===== src/rtl/hazard_pkg.sv =====
// Shared types and constants for the forwarding / load-use control slice.
// Stage tags carry rd at MAX_AW bits so any REG_AW up to MAX_AW fits.
package hazard_pkg;

    localparam int unsigned MAX_AW = 8;

    localparam logic [1:0] FWD_NONE  = 2'b00;
    localparam logic [1:0] FWD_EXMEM = 2'b10;
    localparam logic [1:0] FWD_MEMWB = 2'b01;

    localparam logic [MAX_AW-1:0] REG_ZERO = '0;

    typedef struct packed {
        logic              v;
        logic [MAX_AW-1:0] rd;
        logic              rw;
        logic              ld;
    } stageTag_t;

endpackage


===== src/rtl/hazard_fwd_sel.sv =====
// Combinational forwarding select for one source operand; EX beats MEM.
module hazard_fwd_sel
    import hazard_pkg::*;
(
    input  logic [MAX_AW-1:0] src,
    input  logic              useSrc,
    input  stageTag_t         exTag,
    input  stageTag_t         memTag,
    output logic [1:0]        fwdSel_c
);

    logic exMatch;
    logic memMatch;
    logic unusedLdBits;

    // Load flags only matter to the hazard detector, not to the select.
    assign unusedLdBits = exTag.ld ^ memTag.ld;

    always_comb begin
        exMatch  = 1'b0;
        memMatch = 1'b0;
        fwdSel_c = FWD_NONE;

        exMatch  = exTag.v && exTag.rw && (exTag.rd != REG_ZERO)
                   && (exTag.rd == src) && useSrc;
        memMatch = memTag.v && memTag.rw && (memTag.rd != REG_ZERO)
                   && (memTag.rd == src) && useSrc;

        if (exMatch) begin
            fwdSel_c = FWD_EXMEM;
        end else if (memMatch) begin
            fwdSel_c = FWD_MEMWB;
        end
    end

endmodule


===== src/rtl/hazard_fwd_ctrl.sv =====
// Forwarding select registers and load-use stall/bubble for the 5-stage pipe.
// Optional performance counters are built when HAZ_PERF_EN is defined.
module hazard_fwd_ctrl
    import hazard_pkg::*;
#(
    parameter int unsigned REG_AW = 5
`ifdef HAZ_PERF_EN
    ,
    parameter int unsigned CNT_W  = 32
`endif
) (
    input  logic              clk,
    input  logic              rst_n,
    input  logic              id_valid,
    input  logic [REG_AW-1:0] id_rs,
    input  logic [REG_AW-1:0] id_rt,
    input  logic              id_use_rs,
    input  logic              id_use_rt,
    input  logic [REG_AW-1:0] id_rd,
    input  logic              id_regwrite,
    input  logic              id_memread,
    input  logic              flush,
    input  logic              hold,
    output logic [1:0]        forward_a,
    output logic [1:0]        forward_b,
    output logic              stall,
    output logic              bubble
`ifdef HAZ_PERF_EN
    ,
    output logic [CNT_W-1:0]  perf_fwd_cnt,
    output logic [CNT_W-1:0]  perf_stall_cnt
`endif
);

    stageTag_t         exTag;
    stageTag_t         memTag;
    stageTag_t         exTagNext;
    logic [MAX_AW-1:0] rsWide;
    logic [MAX_AW-1:0] rtWide;
    logic [MAX_AW-1:0] rdWide;
    logic [1:0]        selA_c;
    logic [1:0]        selB_c;
    logic [1:0]        fwdANext;
    logic [1:0]        fwdBNext;
    logic              loadUse;

    // Register indices are widened to the tag width (REG_AW must not exceed MAX_AW).
    assign rsWide = MAX_AW'(id_rs);
    assign rtWide = MAX_AW'(id_rt);
    assign rdWide = MAX_AW'(id_rd);

    hazard_fwd_sel u_selRs (
        .src      (rsWide),
        .useSrc   (id_use_rs),
        .exTag    (exTag),
        .memTag   (memTag),
        .fwdSel_c (selA_c)
    );

    hazard_fwd_sel u_selRt (
        .src      (rtWide),
        .useSrc   (id_use_rt),
        .exTag    (exTag),
        .memTag   (memTag),
        .fwdSel_c (selB_c)
    );

    // Hazard detection and next-state for the EX tag and operand selects.
    always_comb begin
        loadUse   = 1'b0;
        stall     = 1'b0;
        bubble    = 1'b0;
        exTagNext = '0;
        fwdANext  = FWD_NONE;
        fwdBNext  = FWD_NONE;

        loadUse = id_valid && exTag.v && exTag.ld && (exTag.rd != REG_ZERO)
                  && ((id_use_rs && (rsWide == exTag.rd))
                   || (id_use_rt && (rtWide == exTag.rd)));

        // Qualified by rst_n so nothing leaks out while reset is asserted.
        stall  = rst_n && !hold && loadUse;
        bubble = rst_n && !hold && (loadUse || flush);

        if (id_valid && !bubble) begin
            exTagNext.v  = 1'b1;
            exTagNext.rd = rdWide;
            exTagNext.rw = id_regwrite;
            exTagNext.ld = id_memread;
        end

        if (!bubble) begin
            fwdANext = selA_c;
            fwdBNext = selB_c;
        end
    end

    // Tag pipeline and registered selects; hold freezes everything.
    always_ff @(posedge clk or negedge rst_n) begin
        if (!rst_n) begin
            exTag     <= '0;
            memTag    <= '0;
            forward_a <= FWD_NONE;
            forward_b <= FWD_NONE;
        end else if (!hold) begin
            memTag    <= exTag;
            exTag     <= exTagNext;
            forward_a <= fwdANext;
            forward_b <= fwdBNext;
        end
    end

`ifdef HAZ_PERF_EN
    // Saturating event counters.
    always_ff @(posedge clk or negedge rst_n) begin
        if (!rst_n) begin
            perf_fwd_cnt   <= '0;
            perf_stall_cnt <= '0;
        end else if (!hold) begin
            if (((fwdANext != FWD_NONE) || (fwdBNext != FWD_NONE))
                && (perf_fwd_cnt != {CNT_W{1'b1}})) begin
                perf_fwd_cnt <= perf_fwd_cnt + CNT_W'(1);
            end
            if (stall && (perf_stall_cnt != {CNT_W{1'b1}})) begin
                perf_stall_cnt <= perf_stall_cnt + CNT_W'(1);
            end
        end
    end
`endif

endmodule

===== config.mk =====
export PLATFORM = asap7
export DESIGN_NAME = hazard_fwd_ctrl
export DESIGN_NICKNAME = d
export VERILOG_FILES = /design/src/rtl/hazard_pkg.sv /design/src/rtl/hazard_fwd_sel.sv /design/src/rtl/hazard_fwd_ctrl.sv
export SDC_FILE = /design/constraint.sdc
export NUM_CORES = 1
export LEC_CHECK = 0
export BUFFER_PORTS_ARGS = -buffer_cell BUFx2_ASAP7_75t_R
export CAP_MARGIN = 20
export CORE_MARGIN = 1.5
export CORE_UTILIZATION = 40
export CORNER = WC
export DETAILED_ROUTE_END_ITERATION = 16
export GPL_ROUTABILITY_DRIVEN = 1
export PLACE_DENSITY = 0.68
export SLEW_MARGIN = 15
export SYNTH_ARGS = -nofsm -noshare
export SYNTH_HDL_FRONTEND = slang
export SYNTH_SLANG_ARGS = --single-unit

===== constraint.sdc =====
# times in ps, capacitances in fF
create_clock -name clk -period 1380 [get_ports clk]
set_input_delay 345 -clock clk [delete_from_list [all_inputs] [get_ports clk]]
set_output_delay 345 -clock clk [all_outputs]
set_load 0.5 [all_outputs]

### Word level (Yosys, flattened, before mapping)

Cells that the tools add are included.

* $mul: 0
* div/mod/pow operators: 0
* shift-type cells: 0
* equal/unequal tests: 6
* bitwise operators: 0
* reductions and logical operators: 28
* muxes and demuxes: 7
* $add $sub $neg: 0
* magnitude comparators: 0

Operators by type and width (count)
* $eq A8 B5 Y1: 4
* $logic_and A1 B1 Y1: 22
* $eq A5 B8 Y1: 2
* $reduce_bool A8 Y1: 2
* $mux W11: 1
* $mux W2: 4
* $logic_not A1 Y1: 2
* $logic_or A1 B1 Y1: 2
* $mux W1: 2

* logic and storage cells: 50
* output and inout bits: 6
* memories kept: 0
* input bits: 24
* bits in writable memories: 0
* ROM bits: 0
* register bits after elaboration: 25
* bits in latches: 0

### Longest topological paths before layout

* depth in word-level cells: 9
* depth in mapped cells: 8

### By module

A second synthesis with hierarchy kept.

* cell total of the unflattened synthesis: 175
* area total of the unflattened synthesis: 24.524 µm²

By module, submodules not included
* hazard_fwd_ctrl: area each 15.863 µm², cells each 113, seq. area each 7.582 µm², times used 1
* hazard_fwd_sel: area each 4.330 µm², cells each 31, seq. area each 0.000 µm², times used 2

### Worst setup path before layout

Ideal clock, no wire load.

* kind: in2out
* start: input port hold
* end: output port bubble
* slack: 467.9 ps
* arrival time: 567.1 ps
* stages: 7
* data required time: 1035.0 ps
* cell sequence: BUFx3 -> INVx1 -> AND2x2 -> AND4x2 -> OAI21x1 -> BUFx6f -> NAND2x1

* longest elaborated chain between the ends: 3

Ends and longest elaborated chain
* from (decl): line hazard_fwd_ctrl.sv:23 `input logic hold,`
* $logic_not A1 Y1
* $logic_and A1 B1 Y1 (2 in a row): line hazard_fwd_ctrl.sv:83 `bubble = rst_n && !hold && (loadUse || flush);`
* to (decl): line hazard_fwd_ctrl.sv:27 `output logic bubble`

Every way passes these cells.

### Worst setup path after layout

Same ends and word-level chain as after synthesis.

==> insert_results.sql <==
INSERT INTO impl_metrics (metric_group, metric, value, unit) VALUES
('outcome', 'outcome', 'finished, final reports clean', ''),
('setup_path', 'critical_path_class', 'in -> out', ''),
('clocking', 'cts_inserted_buffers', '3', ''),
('global_route', 'grt_usage', '0.0504', ''),
('clocking', 'root_buffer', 'BUFx2', ''),
('floorplanning', 'die_area', '93.2', 'um2'),
('synth', 'ys_warn_count', '1', ''),
('place', 'routability_congestion', '0.504', ''),
('global_route', 'grt_first_pass_wirelength', '582', 'um'),
('clocking', 'tritoncts', 'done', ''),
('place', 'estimated_wirelength_of_the_detail_placed_design', '294', 'um'),
('clocking', 'h_tree_levels', '1', ''),
('synth', 'synth_top_area_share', '0.407', ''),
('setup_path', 'worst_setup_path_end_kind', 'output pin', ''),
('routing', 'drt_iter0_drc', '39', ''),
('global_route', 'remaining_global_route_overflow', '0', ''),
('power', 'power.share.clock', '0.248', ''),
('synth', 'synthDominantAreaCellType', 'DFFASRHQNx1', ''),
('clocking', 'insertion_delay', '67', 'ps'),
('routing', 'routed_via_density', '6.12', ''),
('cells_and_area', 'finalNetCount', '184', ''),
('global_route', 'largest_net_degree_at_the_start_of_global_routing', '28', ''),
('floorplanning', 'core_region_area', '42.7', 'um2'),
('synth', 'syn_avg_cell_area', '0.143', 'um2'),
('clocking', 'cts_setup_buffers', '0', ''),
('setup_path', 'worst-endpoint-required', '1035', 'ps'),
('setup_path', 'worstSetupStartpointType', 'primary input', ''),
('floorplanning', 'start_util', '0.415', ''),
('sta', 'grt_setup_unrepaired', 'false', ''),
('power', 'ir_worst_vdd', '0.301', 'mV'),
('sta', 'timing.final.crit_share', '0.749', ''),
('synth', 'synth_top_cells_by_count', 'DFFASRHQNx1 (19), INVx1 (14), NAND2x1 (13)', ''),
('power', 'pwr-share-comb', '0.287', ''),
('synth', 'synth-seq-cells', '19', ''),
('sta', 'timing.hold.ws', '98.2', 'ps'),
('power', 'powerDensity', '1190', 'mW/mm2'),
('synth', 'synth-main-ff-cell', 'DFFASRHQNx1', ''),
('flow_run', 'maxCapViolCount', '0', ''),
('clocking', 'ctsResizeCount', '0', ''),
('synth', 'yosys.cell_types.count', '28', ''),
('synth', 'synth_seq_area_share', '0.407', ''),
('sta', 'slew_headroom', '0.533', ''),
('cells_and_area', 'layout.filler_cells', '237', ''),
('sta', 'report.final.hold_viol_count', '0', ''),
('synth', 'syn_inst', '124', ''),
('global_route', 'via_count_of_the_first_global_routing_pass', '1206', ''),
('clocking', 'cts_hold_buf', '0', ''),
('routing', 'routed_wire_length_per_instance', '1.78', 'um'),
('routing', 'antenna_left', '0', ''),
('sta', 'timing_max_transition_violations_final', '0', ''),
('sta', 'worst_pin_slew', '149', 'ps'),
('synth', 'synth.most_common_cell', 'DFFASRHQNx1', ''),
('power', 'power.net_switching', '8.27', 'uW'),
('synth', 'synthTopCellsByArea', 'DFFASRHQNx1 (41%), AO32x1 (7.9%), NAND2x1 (6.4%)', ''),
('cells_and_area', 'area_growth_from_synthesis_to_layout', '18.2', '%'),
('clocking', 'path_clk_slew', '51', 'ps'),
('power', 'total_leakage_power', '0.181', 'uW'),
('cells_and_area', 'final_layout_size_suffix_gt1_frac', '0.384', ''),
('clocking', 'ctsLongestPathBuffers', '2', ''),
('setup_path', 'timing.critical_path.fanout_max', '27', ''),
('hold_path', 'timing.hold.worst.class', 'reg -> reg', ''),
('floorplanning', 'die_height', '9.65', 'um'),
('sta', 'period_minus_slack', '1034', 'ps'),
('routing', 'drt_pass1_iterations', '2', ''),
('power', 'p_int', '16.4', 'uW'),
('sta', 'setup-tns-final', '0', 'ps'),
('floorplanning', 'i_o_pin_count', '30', ''),
('floorplanning', 'floorplan.rows', '24', ''),
('cells_and_area', 'antenna_cells', '0', ''),
('place', 'io_buffers', '29', ''),
('routing', 'detail_route.wirelength', '369', 'um'),
('synth', 'fraction_of_registers_with_async_set_or_reset_after_synthesis', '1.00', ''),
('sta', 'setup_violations', '0', ''),
('power', 'power.share.sequential', '0.465', ''),
('sta', 'finalClockSkew', '6.64', 'ps'),
('power', 'sw_frac_of_total', '0.333', ''),
('setup_path', 'worstPathArrival', '689', 'ps'),
('sta', 'fmax', '0.967', 'GHz'),
('clocking', 'clock_sinks', '19', ''),
('floorplanning', 'floorplan.die.width', '9.65', 'um'),
('routing', 'num_vias', '1267', ''),
('routing', 'remaining_drc_errors', '0', ''),
('synth', 'synth_area', '17.7', 'um2');
[power by group through the flow]
stage	sequential [uW]	clock, uW	combinational [uW]
2_1_floorplan	11.5	0	5.83
3_3_place_gp	11.8	0	6.93
3_5_place_dp	11.8	0	7.09
4_1_cts	11.5	6.18	7.12
5_1_grt	11.7	6.60	7.47
6_report	11.5	6.15	7.13
[cell families after synthesis]
| group | synth area share |
|---|---|
| AND/OR/NAND/NOR | 0.177 |
| other | 0.00247 |
| AO/OA/AOI/OAI | 0.200 |
| buffers and inverters | 0.112 |
| flip-flops | 0.407 |
| XOR/XNOR | 0.101 |
[placed cells by master (no fill, tap or decap), types with 2 or more instances in the layout]
| master | n |
|---|---|
| AND5x1 | 4 |
| INVx1 | 14 |
| AND2x2 | 7 |
| OA21x2 | 8 |
| DFFASRHQNx1 | 19 |
| XNOR2x2 | 3 |
| NAND2x1 | 13 |
| AO32x1 | 12 |
| OAI21x1 | 2 |
| BUFx2 | 33 |
| AOI21x1 | 2 |
| NOR2x1 | 3 |
| TIEHIx1 | 19 |
| XOR2x1 | 2 |
| AOI22x1 | 2 |
| XOR2x2 | 6 |
[layout make-up]
cell class	count	area (um2)	share of cell area
repair buffers	29	2.11	0.101
clock buffers	4	0.292	0.0139
well taps	48	1.40	0.0669
tie cells	19	0.831	0.0397
multi-input cells	74	8.47	0.405
flip-flops and latches	19	7.20	0.344
inverters	14	0.612	0.0293
[worst max-delay path, stage by stage]
cell and delay, ps:
BUFx2 68, INVx1 49, AND2x2 42, AND4x2 54, OAI21x1 53, NAND2x1 36
BUFx2 34
[worst paths after layout]
check                        startpoint            to  slack (ps)  cells past startpoint
hold reg to reg            forward_a[0]  forward_a[0]          98                      2
setup / recovery                   hold        bubble         346                      7
setup reg to reg               exTag[4]  forward_b[0]         927                      5
max in group asynchronous         rst_n      exTag[5]        1053                      1
min in group asynchronous         rst_n  forward_a[0]         286                      1
hold / removal             forward_a[0]  forward_a[0]          98                      2
[stage by stage]
step	worst slack (ps)	cells	instance area, um2	utilization	total power, uW
2_1_floorplan	468	142	18.5	-	17.4
3_3_place_gp	360	203	20.6	0.483	18.7
3_5_place_dp	351	203	20.6	0.483	18.9
4_1_cts	349	207	20.9	0.490	24.8
5_1_grt	332	207	20.9	0.490	25.7
6_report	346	207	20.9	0.490	24.8
[registers in the layout (all words and copies together), names as in the netlist]
register and cells:
exTag 8, memTag 7, forward_b 2, forward_a 2
[routing by layer]
metal	wire [um]	vias up	GRT usage
M1	-	471	-
M5	21	0	0.0210
M4	26	22	0.0149
M7	0	-	0
M6	0	0	0
M3	179	78	0.0997
M2	141	696	0.110
No activity file was read; power rests on OpenSTA's default activity.
